## config.mk

```make
export PLATFORM = asap7
export DESIGN_NAME = if_id_skid_reg
export DESIGN_NICKNAME = d
export VERILOG_FILES = /design/src/rtl/if_id_skid_reg.sv
export SDC_FILE = /design/constraint.sdc
export NUM_CORES = 1
export LEC_CHECK = 0
export BUFFER_PORTS_ARGS = -buffer_cell BUFx4_ASAP7_75t_R
export CORE_MARGIN = 0.75
export CORE_UTILIZATION = 45
export CORNER = TC
export CTS_BUF_LIST = BUFx8_ASAP7_75t_R
export DETAILED_ROUTE_END_ITERATION = 16
export HOLD_SLACK_MARGIN = 15.0
export PLACE_DENSITY = 0.69
export SLEW_MARGIN = 30
export SYNTH_ARGS = -nofsm -noshare
export SYNTH_HDL_FRONTEND = slang
export SYNTH_SLANG_ARGS = --single-unit
```

## constraint.sdc

```tcl
# times in ps, capacitances in fF
create_clock -name clk -period 269 [get_ports clk]
set_input_delay 53.8 -clock clk [delete_from_list [all_inputs] [get_ports clk]]
set_output_delay 53.8 -clock clk [all_outputs]
set_load 5 [all_outputs]
```

## src/rtl/if_id_skid_reg.sv

```systemverilog
// if_id_skid_reg: IF/ID pipeline register with a valid/ready handshake,
// a 2-entry skid buffer, a synchronous flush and a synchronous reset.
//
// The main entry drives the outputs directly. The skid entry catches the one
// beat that is accepted while Decode is stalled. Because in_ready depends only
// on a register, there is no combinational path from input to output.
//
// Ports:
//   clk        rising-edge clock
//   rst_n      synchronous active-low reset
//   in_valid   Fetch offers instr_in/npc_in
//   in_ready   register can take a beat this cycle
//   instr_in   fetched instruction
//   npc_in     PC+4 of the fetched instruction
//   flush      drop every held beat and the incoming one (redirect)
//   out_valid  instr_out/npc_out hold a valid beat
//   out_ready  Decode takes the beat this cycle
//   instr_out  instruction to Decode (NOP_INSTR after reset/flush)
//   npc_out    PC+4 to Decode (0 after reset/flush)
//   stall_cnt  saturating count of out_valid & ~out_ready cycles
//
// Optional feature: define STALL_CNT_EN to add the stall_cnt port and counter.

module if_id_skid_reg #(
  parameter int unsigned         INSTR_W   = 32,
  parameter int unsigned         NPC_W     = 32,
  parameter logic [INSTR_W-1:0]  NOP_INSTR = INSTR_W'(32'h0000_0000)
) (
  input  logic               clk,
  input  logic               rst_n,
  input  logic               in_valid,
  output logic               in_ready,
  input  logic [INSTR_W-1:0] instr_in,
  input  logic [NPC_W-1:0]   npc_in,
  input  logic               flush,
  output logic               out_valid,
  input  logic               out_ready,
  output logic [INSTR_W-1:0] instr_out,
  output logic [NPC_W-1:0]   npc_out
`ifdef STALL_CNT_EN
  ,
  output logic [31:0]        stall_cnt
`endif
);

  logic               m_valid_q, m_valid_d;
  logic [INSTR_W-1:0] m_instr_q, m_instr_d;
  logic [NPC_W-1:0]   m_npc_q,   m_npc_d;
  logic               s_valid_q, s_valid_d;
  logic [INSTR_W-1:0] s_instr_q, s_instr_d;
  logic [NPC_W-1:0]   s_npc_q,   s_npc_d;

  logic accept;
  logic consume;

  assign in_ready  = ~s_valid_q;
  assign out_valid = m_valid_q;
  assign instr_out = m_instr_q;
  assign npc_out   = m_npc_q;

  assign accept  = in_valid & ~s_valid_q;
  assign consume = m_valid_q & out_ready;

  always_comb begin
    m_valid_d = m_valid_q;
    m_instr_d = m_instr_q;
    m_npc_d   = m_npc_q;
    s_valid_d = s_valid_q;
    s_instr_d = s_instr_q;
    s_npc_d   = s_npc_q;

    if (flush) begin
      // Skid data is left alone: it is unobservable once s_valid is clear.
      m_valid_d = 1'b0;
      s_valid_d = 1'b0;
      m_instr_d = NOP_INSTR;
      m_npc_d   = '0;
    end else if (s_valid_q && consume) begin
      // Skid refills main; accept is necessarily 0 here.
      m_instr_d = s_instr_q;
      m_npc_d   = s_npc_q;
      s_valid_d = 1'b0;
    end else if (!m_valid_q && accept) begin
      m_valid_d = 1'b1;
      m_instr_d = instr_in;
      m_npc_d   = npc_in;
    end else if (consume && accept) begin
      m_instr_d = instr_in;
      m_npc_d   = npc_in;
    end else if (consume) begin
      m_valid_d = 1'b0;
    end else if (m_valid_q && !out_ready && accept) begin
      s_valid_d = 1'b1;
      s_instr_d = instr_in;
      s_npc_d   = npc_in;
    end
  end

  always_ff @(posedge clk) begin
    if (!rst_n) begin
      m_valid_q <= 1'b0;
      m_instr_q <= NOP_INSTR;
      m_npc_q   <= '0;
      s_valid_q <= 1'b0;
      s_instr_q <= '0;
      s_npc_q   <= '0;
    end else begin
      m_valid_q <= m_valid_d;
      m_instr_q <= m_instr_d;
      m_npc_q   <= m_npc_d;
      s_valid_q <= s_valid_d;
      s_instr_q <= s_instr_d;
      s_npc_q   <= s_npc_d;
    end
  end

`ifdef STALL_CNT_EN
  logic [31:0] stall_cnt_q, stall_cnt_d;

  // Counts through flush cycles too; only reset clears it.
  always_comb begin
    stall_cnt_d = stall_cnt_q;
    if (m_valid_q && !out_ready && (stall_cnt_q != 32'hFFFF_FFFF)) begin
      stall_cnt_d = stall_cnt_q + 32'd1;
    end
  end

  always_ff @(posedge clk) begin
    if (!rst_n) begin
      stall_cnt_q <= '0;
    end else begin
      stall_cnt_q <= stall_cnt_d;
    end
  end

  assign stall_cnt = stall_cnt_q;
`endif

endmodule

```

Yosys cells after proc, flatten, opt, wreduce, memory -nomap -nowiden
Index checks and enable logic that the tools add are counted.
Widths: inputs -> output; s select.
{"block": "word_totals", "regBits": 130, "inputBits": 69, "out_inout_bits": 66, "word_cells": 39}
{"block": "classes", "eq_ne": 1, "muxes": 9, "bitwise": 9, "reduce_logical": 14}
{"op": "$mux 32", "n": 6}
{"op": "$not 1->1", "n": 7}
{"op": "$reduce_and 6->1", "n": 1}
{"op": "$logic_and 1x1->1", "n": 5}
{"op": "$reduce_and 4->1", "n": 1}
{"op": "$mux 1", "n": 3}
{"op": "$reduce_and 3->1", "n": 1}
{"op": "$reduce_bool 3->1", "n": 1}
{"op": "$reduce_or 3->1", "n": 1}
{"op": "$and 1x1->1", "n": 2}
{"op": "$logic_not 1->1", "n": 2}
{"op": "$ne 2x2->1 const B", "n": 1}
{"op": "$reduce_bool 2->1", "n": 1}
{"op": "$reduce_or 2->1", "n": 1}

Logic depth before layout (Yosys ltp)
Gate-level depths: netlist (run 1).
{"block": "depth", "ltp_word": 6, "ltp_mapped": 6}

Least setup slack after synthesis (run 1)
Ideal clock, no wire load.
{"block": "synth_timing", "kind": "reg-to-reg", "start": "reg s_valid_q", "end": "reg s_instr_q[0]", "setup_ps": 20.1, "t_arrival_ps": 241.5, "required_time_ps": 248.9, "setup_slack_ps": 7.4, "path_stages_with_launch": 7, "path_buffers": 2, "path_cell_list": "DFFHQNx1 NAND2x2 OR4x2 BUFx6f BUFx6f NAND2x1 OA211x2"}
{"block": "synth_via", "elab_chain_len": 5, "word_cells_on_any_way": 10, "classes_between": "bitwise (5); reduce/logical (5)"}
{"element": "from (decl)", "line_no": "49", "text": "logic s_valid_q, s_valid_d;"}
{"element": "from (signal assigned)", "line_no": "111", "text": "s_valid_q <= s_valid_d;"}
{"element": "$not 1->1", "line_no": "61", "text": "assign accept = in_valid & ~s_valid_q;"}
{"element": "$and 1x1->1", "line_no": "61"}
{"element": "$logic_and 1x1->1, on equally long branches", "line_no": "87, 83"}
{"element": "$not 1->1 (no source line)"}
{"element": "$reduce_and 6->1 (no source line) (*)"}
{"element": "to (signal assigned)", "line_no": "112", "text": "s_instr_q <= s_instr_d;"}
{"element": "to (decl)", "line_no": "50", "text": "logic [INSTR_W-1:0] s_instr_q, s_instr_d;"}
Every way passes the cells marked *; elsewhere a longest branch is shown, timed or not.
A chain may end at the register's enable or synchronous reset.

Worst setup path in the final report (run 1)
{"block": "layout_timing", "start": "reg s_valid_q", "end": "reg s_npc_q[10]"}
{"block": "layout_via", "elab_chain_len": 5, "word_cells_on_any_way": 10, "classes_between": "bitwise (5); reduce/logical (5)"}
{"element": "$not 1->1", "line_no": "61"}
{"element": "$and 1x1->1", "line_no": "61"}
{"element": "$logic_and 1x1->1, on equally long branches", "line_no": "87, 83"}
{"element": "$not 1->1 (no source line)"}
{"element": "$reduce_and 6->1 (no source line) (*)"}
{"element": "to (signal assigned)", "line_no": "113", "text": "s_npc_q <= s_npc_d;"}
{"element": "to (decl)", "line_no": "51", "text": "logic [NPC_W-1:0] s_npc_q, s_npc_d;"}
Marked as above.

==> results of run 1 <==
==> critical path, stage by stage, from the launching register on <==
cell	delay (ps)
DFFHQNx1_ASAP7_75t_R	72
NAND2x2_ASAP7_75t_R	17
OR4x2_ASAP7_75t_R	53
BUFx10_ASAP7_75t_R	34
NAND2x1_ASAP7_75t_R	25
OA211x2_ASAP7_75t_R	30
==> where the power goes <==
group	internal [mW]	total, mW	switching, mW
clock network	0.287	0.503	0.216
registers	0.594	0.600	0.00643
logic	0.0674	0.125	0.0571
==> layout by cell type, fill, tap and decap left out, types with 2 or more instances in the layout <==
master / instances
AO21x1_ASAP7_75t_R: 2
INVx2_ASAP7_75t_R: 4
OR2x2_ASAP7_75t_R: 65
BUFx10_ASAP7_75t_R: 2
AO32x1_ASAP7_75t_R: 64
BUFx3_ASAP7_75t_R: 4
INVx1_ASAP7_75t_R: 69
NAND2x2_ASAP7_75t_R: 2
NAND2x1_ASAP7_75t_R: 127
BUFx6f_ASAP7_75t_R: 5
OA211x2_ASAP7_75t_R: 65
BUFx4_ASAP7_75t_R: 134
BUFx8_ASAP7_75t_R: 22
INVx3_ASAP7_75t_R: 4
DFFHQNx1_ASAP7_75t_R: 130
==> routing by layer <==
metal	wire, um	share of wire [%]	up-vias	track usage, %
M1	-	-	2193	-
M2	563	37	2848	18.7
M3	723	47	350	17.2
M4	179	12	86	4.35
M5	60	3.9	0	3.17
M6	0	0	0	0
M7	0	0	-	0
==> layout make-up <==
type	instances	area, sq um
Sequential cell	130	37.9
Multi-Input combinational cell	332	33.3
Timing Repair Buffer	145	15.2
Tap cell	96	2.80
Inverter	69	3.05
Clock inverter	10	0.685
Fill cell	877	74.7
Clock buffer	22	3.85
==> path summary, 6_finish.rpt <==
path                            start                       end  slack [ps]  cells past startpoint
max            s_valid_q$_SDFFE_PP0P_  s_npc_q[10]$_SDFFE_PN0P_          -6                      5
min                          in_valid    out_valid$_SDFFE_PP0P_          25                      3
max reg2reg    s_valid_q$_SDFFE_PP0P_  s_npc_q[10]$_SDFFE_PN0P_          -6                      5
min reg2reg  npc_out[18]$_SDFFE_PP0P_  npc_out[18]$_SDFFE_PP0P_          63                      2
==> kinds of logic after synthesis <==
family / Yosys count / synth area share (%)
compound gates: 133 / 19.5
buf+inv: 116 / 10.2
flops: 130 / 47.9
simple gates: 199 / 22.4
==> stage by stage <==
step	setup TNS, ps	cells	setup slack (ps)	utilization [%]	hold slack [ps]
final	-33.1	804	-5.97	56.4	25.3
after global routing	0	804	4.32	56.4	22.3
after CTS	0	804	9.84	56.3	24.3
after detailed placement	0	772	0.650	53.7	63.6
after global placement	0	772	7.91	53.7	63.0
after floorplan	0	578	7.42	-	61.0
==> what timing repair did <==
action                                  CTS  global route
hold endpoints to repair                  0             0
gates resized for setup                   0             5
endpoints found under the setup margin    0            32
setup buffers                             0             0
==> sequential cells by signal (all words and copies together), names as in the netlist <==
name and count:
instr_out 32, npc_out 32, s_instr_q 32, s_npc_q 32, out_valid 1, s_valid_q 1
==> run_summary.xml, run 1 <==
<?xml version="1.0" encoding="UTF-8"?>
<metrics>
  <group name="status">
    <metric name="run_status" unit="">finished, violations left</metric>
    <metric name="failed_checks" unit="">setup timing</metric>
  </group>
  <group name="clock_network">
    <metric name="clk_tree_root_cell" unit="">BUFx8_ASAP7_75t_R</metric>
    <metric name="holdBufCountCts" unit="">0</metric>
    <metric name="clock_network_latency_to_the_later_pin_of_the_worst_skew_pair" unit="ps">62</metric>
    <metric name="clock_path_buffers" unit="">2</metric>
    <metric name="clkSlewWorstSetupHoldPaths" unit="ps">15</metric>
    <metric name="cts_tree" unit="">built</metric>
    <metric name="cts_sinks" unit="">130</metric>
    <metric name="htree_levels" unit="">4</metric>
    <metric name="tritoncts.num_buffers" unit="">17</metric>
  </group>
  <group name="global_route">
    <metric name="grt_start_max_net_pins" unit="">65</metric>
    <metric name="global_route.usage.total" unit="%">8.85</metric>
    <metric name="globalRouteOverflowTotal" unit="">0</metric>
    <metric name="first_global_vias" unit="">5446</metric>
    <metric name="first_pass_grt_wire_length" unit="mm">2.46</metric>
  </group>
  <group name="yosys">
    <metric name="syn-mean-instance-area" unit="sq um">0.137</metric>
    <metric name="postSynthRegisterBits" unit="">130</metric>
    <metric name="synth_flop_cell" unit="">DFFHQNx1_ASAP7_75t_R</metric>
    <metric name="postSynthCellCount" unit="">578</metric>
    <metric name="synthMostInstantiatedCell" unit="">DFFHQNx1_ASAP7_75t_R</metric>
    <metric name="netlist_top_cells_count" unit="">DFFHQNx1_ASAP7_75t_R (130), NAND2x1_ASAP7_75t_R (128), INVx1_ASAP7_75t_R (68), OA211x2_ASAP7_75t_R (65), OR2x2_ASAP7_75t_R (65)</metric>
    <metric name="synthesis.nets" unit="">647</metric>
    <metric name="netlist.top_cell.by_area" unit="">DFFHQNx1_ASAP7_75t_R</metric>
    <metric name="async_set_or_reset_flop_fraction_in_the_synthesized_netlist" unit="%">0</metric>
    <metric name="synth_cell_type_count" unit="">20</metric>
    <metric name="yosysWarnings" unit="">1</metric>
    <metric name="syn_area" unit="sq um">79.2</metric>
    <metric name="synth.yosys.seq_area_share" unit="%">47.9</metric>
    <metric name="synth_top_cells_by_area" unit="">DFFHQNx1_ASAP7_75t_R (48%), NAND2x1_ASAP7_75t_R (14%), OA211x2_ASAP7_75t_R (9.6%)</metric>
    <metric name="netlist.area_leader.share" unit="%">47.9</metric>
  </group>
  <group name="power">
    <metric name="standby_leakage_power" unit="nW">98.1</metric>
    <metric name="post-layout-total-power" unit="mW">1.23</metric>
    <metric name="vdd_ir_drop_max" unit="mV">4.32</metric>
    <metric name="power.density_cell_area" unit="nW/um^2">12700</metric>
  </group>
  <group name="floorplanning">
    <metric name="die_span_x" unit="um">14.8</metric>
    <metric name="design.die.area" unit="sq um">218</metric>
    <metric name="start_util" unit="%">46.2</metric>
    <metric name="io_pins" unit="">135</metric>
    <metric name="core.rowCount" unit="">48</metric>
    <metric name="floorplan.core_area" unit="sq um">171</metric>
    <metric name="die_height" unit="um">14.8</metric>
  </group>
  <group name="setup_path">
    <metric name="setup.worst_path.end_class" unit="">register</metric>
    <metric name="setup.worst_path.class" unit="">register to register</metric>
    <metric name="arrival" unit="ps">323</metric>
    <metric name="critPathLaunchType" unit="">register</metric>
    <metric name="critical_path.max_fanout" unit="">56</metric>
    <metric name="critPathRequiredTime" unit="ps">317</metric>
  </group>
  <group name="route">
    <metric name="drt-vias-per-instance" unit="">6.81</metric>
    <metric name="initialDrtViolationCount" unit="">152</metric>
    <metric name="via_count" unit="">5477</metric>
    <metric name="drt_pre_antenna_iters" unit="">5</metric>
    <metric name="finalWirelength" unit="mm">1.53</metric>
    <metric name="drcViolationCount" unit="">0</metric>
    <metric name="route.detailed.wl_per_inst" unit="um">1.90</metric>
    <metric name="drt.antenna.violating_nets" unit="">0</metric>
  </group>
  <group name="finish">
    <metric name="antennaDiodeCount" unit="">0</metric>
    <metric name="post_route_cells_drive_above_1_share" unit="%">44.4</metric>
    <metric name="design.final.nets" unit="">764</metric>
    <metric name="synthToLayoutAreaGrowth" unit="%">22.2</metric>
    <metric name="finish.instance_area" unit="sq um">96.8</metric>
  </group>
  <group name="place">
    <metric name="detailed_place_hpwl" unit="mm">1.02</metric>
    <metric name="place_congestion" unit="">0.550</metric>
    <metric name="port_buffers" unit="">134</metric>
    <metric name="placed_inst_area" unit="sq um">92.1</metric>
  </group>
  <group name="sta">
    <metric name="clock_skew" unit="ps">4.40</metric>
    <metric name="post_route_setup_slack" unit="ps">-5.97</metric>
    <metric name="slew_headroom" unit="%">60.1</metric>
    <metric name="rsz0062_at_grt" unit="">no</metric>
    <metric name="finalHoldViolations" unit="">0</metric>
    <metric name="timing.final.max_slew_violations" unit="">0</metric>
    <metric name="finalSetupViolCount" unit="">10</metric>
    <metric name="worstMarginPinSlew" unit="ps">128</metric>
    <metric name="min_period_over_period" unit="%">102</metric>
    <metric name="final.min_clock_period" unit="ps">275</metric>
    <metric name="achievable-frequency" unit="GHz">3.64</metric>
  </group>
  <group name="job">
    <metric name="max-cap-violations" unit="">0</metric>
  </group>
  <group name="hold_path">
    <metric name="hp-class" unit="">primary input to register</metric>
  </group>
</metrics>
No activity file was read; power rests on OpenSTA's default activity.
==> inputs of run 2 (changes only) <==
Settings changed: CTS_BUF_LIST BUFx8_ASAP7_75t_R to unset, MAX_ROUTING_LAYER set to M5.
==> run_summary.xml, run 2 (same netlist as run 1, synthesis figures left out) <==
<?xml version="1.0" encoding="UTF-8"?>
<metrics>
  <group name="status">
    <metric name="run_status" unit="">finished, violations left</metric>
    <metric name="failed_checks" unit="">setup timing</metric>
  </group>
  <group name="finish">
    <metric name="mostFrequentLayoutCell" unit="">BUFx4_ASAP7_75t_R</metric>
    <metric name="postLayoutCoreUtil" unit="%">60.5</metric>
    <metric name="design.final.nets" unit="">831</metric>
    <metric name="layout.filler_cells" unit="">840</metric>
    <metric name="post_route_cells_drive_above_1_share" unit="%">49.4</metric>
    <metric name="synthToLayoutAreaGrowth" unit="%">31.0</metric>
    <metric name="stdcell_count" unit="">871</metric>
    <metric name="ff_latch_area" unit="sq um">37.9</metric>
    <metric name="layout_common_cells" unit="">BUFx4_ASAP7_75t_R (135), DFFHQNx1_ASAP7_75t_R (129), NAND2x1_ASAP7_75t_R (127)</metric>
    <metric name="multiInputGateArea" unit="sq um">33.3</metric>
    <metric name="antennaDiodeCount" unit="">0</metric>
  </group>
  <group name="place">
    <metric name="place_congestion" unit="">0.576</metric>
    <metric name="port_buffers" unit="">134</metric>
    <metric name="detailed_place_hpwl" unit="mm">1.02</metric>
    <metric name="place_inst" unit="">772</metric>
  </group>
  <group name="clock_network">
    <metric name="cts_tree" unit="">built</metric>
    <metric name="clock_path_buffers" unit="">2</metric>
    <metric name="cts_sinks" unit="">130</metric>
    <metric name="tritoncts.num_buffers" unit="">17</metric>
    <metric name="clkSlewWorstSetupHoldPaths" unit="ps">15</metric>
    <metric name="htree_levels" unit="">4</metric>
    <metric name="clock_network_latency_to_the_later_pin_of_the_worst_skew_pair" unit="ps">82</metric>
    <metric name="clk_tree_root_cell" unit="">BUFx4_ASAP7_75t_R</metric>
  </group>
  <group name="route">
    <metric name="wl_m3" unit="um">751</metric>
    <metric name="route.detailed.wl_per_inst" unit="um">1.80</metric>
    <metric name="initialDrtViolationCount" unit="">143</metric>
    <metric name="via_count" unit="">5845</metric>
    <metric name="m4RoutedLength" unit="um">132</metric>
    <metric name="drt-vias-per-instance" unit="">6.71</metric>
    <metric name="highest-signal-layer" unit="">M5</metric>
    <metric name="drt_pre_antenna_iters" unit="">4</metric>
    <metric name="finalWirelength" unit="mm">1.57</metric>
    <metric name="drt.antenna.violating_nets" unit="">0</metric>
    <metric name="route.layer.m2.wl" unit="um">613</metric>
    <metric name="drcViolationCount" unit="">0</metric>
  </group>
  <group name="power">
    <metric name="standby_leakage_power" unit="nW">107</metric>
    <metric name="vdd_ir_drop_max" unit="mV">4.48</metric>
    <metric name="power.density_cell_area" unit="nW/um^2">14200</metric>
  </group>
  <group name="floorplanning">
    <metric name="start_util" unit="%">46.2</metric>
    <metric name="die_height" unit="um">14.8</metric>
    <metric name="core.rowCount" unit="">48</metric>
    <metric name="io_pins" unit="">135</metric>
    <metric name="floorplan.core_area" unit="sq um">171</metric>
    <metric name="die_span_x" unit="um">14.8</metric>
    <metric name="design.die.area" unit="sq um">218</metric>
  </group>
  <group name="global_route">
    <metric name="first_pass_grt_wire_length" unit="mm">2.53</metric>
    <metric name="global_route.usage.total" unit="%">11.8</metric>
    <metric name="grt_start_max_net_pins" unit="">65</metric>
    <metric name="globalRouteOverflowTotal" unit="">0</metric>
    <metric name="first_global_vias" unit="">5685</metric>
  </group>
  <group name="sta">
    <metric name="min_period_over_period" unit="%">100</metric>
    <metric name="final.min_clock_period" unit="ps">270</metric>
    <metric name="clock_skew" unit="ps">4.38</metric>
    <metric name="finalSetupViolCount" unit="">2</metric>
    <metric name="timing.final.max_slew_violations" unit="">0</metric>
    <metric name="slew_headroom" unit="%">59.3</metric>
    <metric name="finalHoldViolations" unit="">0</metric>
    <metric name="post_route_setup_slack" unit="ps">-0.939</metric>
    <metric name="worst_hold_slack" unit="ps">28.3</metric>
    <metric name="worstMarginPinSlew" unit="ps">130</metric>
    <metric name="achievable-frequency" unit="GHz">3.70</metric>
  </group>
  <group name="setup_path">
    <metric name="setup.worst_path.class" unit="">register to register</metric>
    <metric name="cp_num_buf_inv" unit="">2</metric>
    <metric name="critical_path.max_fanout" unit="">50</metric>
    <metric name="critPathMaxStageDelay" unit="ps">73</metric>
    <metric name="critPathRequiredTime" unit="ps">336</metric>
    <metric name="arrival" unit="ps">337</metric>
    <metric name="setup.worst_path.end_class" unit="">register</metric>
    <metric name="critPathTopFamily" unit="">simple AND/OR/NAND/NOR gates</metric>
    <metric name="critPathLaunchType" unit="">register</metric>
    <metric name="critPathSlowestCell" unit="">DFFHQNx2_ASAP7_75t_R</metric>
    <metric name="path_cells" unit="">INVx1 -&gt; AND3x2 -&gt; BUFx10 -&gt; OR2x2 -&gt; AO32x1</metric>
  </group>
  <group name="job">
    <metric name="max-cap-violations" unit="">0</metric>
  </group>
  <group name="hold_path">
    <metric name="hp-class" unit="">primary input to register</metric>
  </group>
</metrics>
run 2: report_power, final:
part / switching, mW / internal, mW
registers: 0.00643 / 0.594
clock network: 0.241 / 0.486
logic: 0.0614 / 0.0797
run 2: cell type report:
| class | instances | share of cell area (%) |
|---|---|---|
| Clock inverter | 6 | 0.478 |
| Multi-Input combinational cell | 332 | 32.1 |
| Inverter | 69 | 2.94 |
| Timing Repair Buffer | 212 | 19.4 |
| Sequential cell | 130 | 36.5 |
| Tap cell | 96 | 2.70 |
| Clock buffer | 26 | 5.83 |
run 2: layer usage:
metal	up-vias	global-route usage (%)
M7	-	-
M6	0	-
M5	0	3.44
M4	89	3.09
M3	323	17.7
M2	3106	20.1
M1	2327	-
run 2: path summary, 6_finish.rpt:
path | to | slack (ps) | startpoint | cells past startpoint
worst min-delay path | s_instr_q[9]$_SDFFE_PN0P_ | 28 | instr_in[9] | 3
worst max-delay path | instr_out[9]$_SDFFE_PP0P_ | -0.9 | s_valid_q$_SDFFE_PP0P_ | 5
worst min register to register | npc_out[14]$_SDFFE_PP0P_ | 63 | npc_out[14]$_SDFFE_PP0P_ | 2
worst max register to register | instr_out[9]$_SDFFE_PP0P_ | -0.9 | s_valid_q$_SDFFE_PP0P_ | 5
run 2: stage by stage:
stage	area [sq um]	setup TNS (ps)	power [mW]	worst slack [ps]
2_1_floorplan	79.2	0	0.690	7.42
3_3_place_gp	92.2	0	0.742	7.69
3_5_place_dp	92.2	0	0.743	4.32
4_1_cts	104	0	1.48	7.98
5_1_grt	104	-0.248	1.50	-0.248
6_report	104	-1.45	1.47	-0.939
run 2: tightest hold or removal path: cells and delay by family:
| kind | cells | cell delay (ps) |
|---|---|---|
| buf+inv | 2 | 39 |
| compound gates | 1 | 31 |
run 2: repair_timing:
item	4_1_cts	5_1_grt
endpoints found under the setup margin	0	37
hold buffers	66	1
gates resized for setup	0	6
setup buffers	0	0
hold endpoints to repair	65	1
==> inputs of run 3 (changes only) <==
Settings changed: MAX_ROUTING_LAYER M5 to unset.
==> run_summary.xml, run 3 (same netlist as run 1, synthesis figures left out) <==
<?xml version="1.0" encoding="UTF-8"?>
<metrics>
  <group name="global_route">
    <metric name="global_route.usage.total" unit="%">9.08</metric>
    <metric name="grt_start_max_net_pins" unit="">65</metric>
    <metric name="first_global_vias" unit="">5769</metric>
    <metric name="first_pass_grt_wire_length" unit="mm">2.54</metric>
    <metric name="globalRouteOverflowTotal" unit="">0</metric>
  </group>
  <group name="floorplanning">
    <metric name="die_span_x" unit="um">14.8</metric>
    <metric name="io_pins" unit="">135</metric>
    <metric name="start_util" unit="%">46.2</metric>
    <metric name="die_height" unit="um">14.8</metric>
    <metric name="core.rowCount" unit="">48</metric>
    <metric name="design.die.area" unit="sq um">218</metric>
    <metric name="floorplan.core_area" unit="sq um">171</metric>
  </group>
  <group name="clock_network">
    <metric name="tritoncts.num_buffers" unit="">17</metric>
    <metric name="post-cts-setup-buffer-count" unit="">0</metric>
    <metric name="cts_sinks" unit="">130</metric>
    <metric name="cts_tree" unit="">built</metric>
    <metric name="clk_tree_root_cell" unit="">BUFx4_ASAP7_75t_R</metric>
    <metric name="clock_network_latency_to_the_later_pin_of_the_worst_skew_pair" unit="ps">83</metric>
    <metric name="clock_path_buffers" unit="">2</metric>
    <metric name="htree_levels" unit="">4</metric>
    <metric name="clkSlewWorstSetupHoldPaths" unit="ps">14</metric>
  </group>
  <group name="sta">
    <metric name="finalSetupViolCount" unit="">10</metric>
    <metric name="min_period_over_period" unit="%">102</metric>
    <metric name="slew_headroom" unit="%">59.8</metric>
    <metric name="post_route_setup_slack" unit="ps">-4.07</metric>
    <metric name="timing.final.max_slew_violations" unit="">0</metric>
    <metric name="finalHoldViolations" unit="">0</metric>
    <metric name="achievable-frequency" unit="GHz">3.66</metric>
    <metric name="worstMarginPinSlew" unit="ps">129</metric>
    <metric name="worst_hold_slack" unit="ps">27.3</metric>
    <metric name="rsz0062_at_grt" unit="">no</metric>
    <metric name="clock_skew" unit="ps">6.05</metric>
    <metric name="final.min_clock_period" unit="ps">273</metric>
  </group>
  <group name="setup_path">
    <metric name="arrival" unit="ps">341</metric>
    <metric name="rr_worst_depth" unit="">5</metric>
    <metric name="critPathRequiredTime" unit="ps">337</metric>
    <metric name="path_cells" unit="">NAND2x2 -&gt; OR4x2 -&gt; BUFx10 -&gt; NAND2x1 -&gt; OA211x2</metric>
    <metric name="setup.worst_path.class" unit="">register to register</metric>
    <metric name="critPathSlowestCell" unit="">DFFHQNx1_ASAP7_75t_R</metric>
    <metric name="crit_end" unit="">s_npc_q[10]$_SDFFE_PN0P_</metric>
    <metric name="cp_num_cells" unit="">5</metric>
    <metric name="critical_path.startpoint" unit="">s_valid_q$_SDFFE_PP0P_</metric>
    <metric name="critical_path.max_fanout" unit="">56</metric>
    <metric name="cp_num_buf_inv" unit="">1</metric>
    <metric name="critPathMaxStageDelay" unit="ps">72</metric>
    <metric name="critPathTopFamily" unit="">simple AND/OR/NAND/NOR gates</metric>
    <metric name="timing.rr.start" unit="">s_valid_q$_SDFFE_PP0P_</metric>
    <metric name="setup.worst_path.end_class" unit="">register</metric>
    <metric name="critPathLaunchType" unit="">register</metric>
    <metric name="crit-reg2reg-capture" unit="">s_npc_q[10]$_SDFFE_PN0P_</metric>
    <metric name="rrSetupSlack" unit="ps">-4</metric>
  </group>
  <group name="job">
    <metric name="max-cap-violations" unit="">0</metric>
  </group>
  <group name="power">
    <metric name="power.share.sequential" unit="%">43.8</metric>
    <metric name="switching_pwr" unit="mW">0.295</metric>
    <metric name="standby_leakage_power" unit="nW">105</metric>
    <metric name="p_int" unit="mW">1.08</metric>
    <metric name="power.share.clock" unit="%">45.9</metric>
    <metric name="comb_power_share" unit="%">10.3</metric>
    <metric name="sw_frac_of_total" unit="%">21.5</metric>
    <metric name="vdd_ir_drop_max" unit="mV">5.09</metric>
    <metric name="power.density_cell_area" unit="nW/um^2">13400</metric>
  </group>
  <group name="place">
    <metric name="detailed_place_hpwl" unit="mm">1.02</metric>
    <metric name="place_congestion" unit="">0.550</metric>
    <metric name="port_buffers" unit="">134</metric>
  </group>
  <group name="finish">
    <metric name="design.final.nets" unit="">831</metric>
    <metric name="antennaDiodeCount" unit="">0</metric>
    <metric name="post_route_cells_drive_above_1_share" unit="%">49.3</metric>
    <metric name="postLayoutCoreUtil" unit="%">59.9</metric>
    <metric name="mostFrequentLayoutCell" unit="">BUFx4_ASAP7_75t_R</metric>
    <metric name="synthToLayoutAreaGrowth" unit="%">29.7</metric>
    <metric name="layout_common_cells" unit="">BUFx4_ASAP7_75t_R (135), DFFHQNx1_ASAP7_75t_R (130), NAND2x1_ASAP7_75t_R (127)</metric>
  </group>
  <group name="route">
    <metric name="initialDrtViolationCount" unit="">118</metric>
    <metric name="finalWirelength" unit="mm">1.55</metric>
    <metric name="via_count" unit="">5736</metric>
    <metric name="drt-vias-per-instance" unit="">6.59</metric>
    <metric name="drcViolationCount" unit="">0</metric>
    <metric name="drt.antenna.violating_nets" unit="">0</metric>
    <metric name="route.detailed.wl_per_inst" unit="um">1.78</metric>
    <metric name="drt_pre_antenna_iters" unit="">4</metric>
  </group>
  <group name="hold_path">
    <metric name="hp-class" unit="">primary input to register</metric>
  </group>
  <group name="status">
    <metric name="run_status" unit="">finished, violations left</metric>
    <metric name="failed_checks" unit="">setup timing</metric>
  </group>
</metrics>
==> run 3: changes by cell type in the layout (fill, tap and decap cells not counted) <==
cell and delta:
DFFHQNx2_ASAP7_75t_R -1, INVx5_ASAP7_75t_R -1, BUFx2_ASAP7_75t_R +1, BUFx24_ASAP7_75t_R -3, BUFx4f_ASAP7_75t_R +4, BUFx10_ASAP7_75t_R -2, INVx3_ASAP7_75t_R -1, BUFx6f_ASAP7_75t_R +2
DFFHQNx1_ASAP7_75t_R +1
==> run 3: routing by layer <==
metal	part of all wire (%)	track usage (%)	wire, um
M7	0	0	0
M6	0	0	0
M5	3.9	3.25	61
M4	11	4.13	165
M3	48	17.9	746
M2	37	19.3	579
==> run 3: power groups by stage <==
stage | combinational, mW | sequential (mW) | clock [mW]
2_1_floorplan | 0.0726 | 0.618 | 0
6_report | 0.141 | 0.601 | 0.630
5_1_grt | 0.147 | 0.601 | 0.656
4_1_cts | 0.142 | 0.601 | 0.636
3_5_place_dp | 0.125 | 0.618 | 0
3_3_place_gp | 0.124 | 0.618 | 0
==> run 3: repair_timing <==
item                                    4_1_cts  5_1_grt
hold buffers                                 66        1
endpoints found under the hold margin        65        1
endpoints found under the setup margin        0       36
resized for setup                             0        5
==> run 3: worst min path at each step <==
stage,start,endpoint,slack [ps],depth (start not counted)
floorplan,in_valid,out_valid$_SDFFE_PP0P_,61,2
global placement,npc_out[2]$_SDFFE_PP0P_,npc_out[2]$_SDFFE_PP0P_,63,2
detailed placement,npc_out[0]$_SDFFE_PP0P_,npc_out[0]$_SDFFE_PP0P_,64,2
CTS,out_ready,s_valid_q$_SDFFE_PP0P_,19,3
global route,instr_in[9],s_instr_q[9]$_SDFFE_PN0P_,22,3
finish,instr_in[13],s_instr_q[13]$_SDFFE_PN0P_,27,3
==> run 3: metrics by stage <==
stage / std cells / power, mW / worst slack (ps) / instance area, sq um / setup TNS [ps]
after CTS: 870 / 1.38 / 8.52 / 102 / 0
final: 871 / 1.37 / -4.07 / 103 / -15.3
after global routing: 871 / 1.40 / 2.75 / 103 / 0
after detailed placement: 772 / 0.743 / 0.650 / 92.1 / 0
after floorplan: 578 / 0.690 / 7.42 / 79.2 / 0
after global placement: 772 / 0.742 / 7.91 / 92.1 / 0
==> run 3: layout make-up <==
| type | count | area (sq um) |
|---|---|---|
| Clock inverter | 4 | 0.321 |
| Inverter | 69 | 3.05 |
| Clock buffer | 28 | 5.28 |
| Sequential cell | 130 | 37.9 |
| Fill cell | 854 | 68.7 |
| Timing Repair Buffer | 212 | 20.0 |
| Tap cell | 96 | 2.80 |
| Multi-Input combinational cell | 332 | 33.3 |
==> run 3: worst min-delay path, cell delays in order <==
cell,delay [ps]
BUFx2_ASAP7_75t_R,15
BUFx4_ASAP7_75t_R,24
OA211x2_ASAP7_75t_R,30
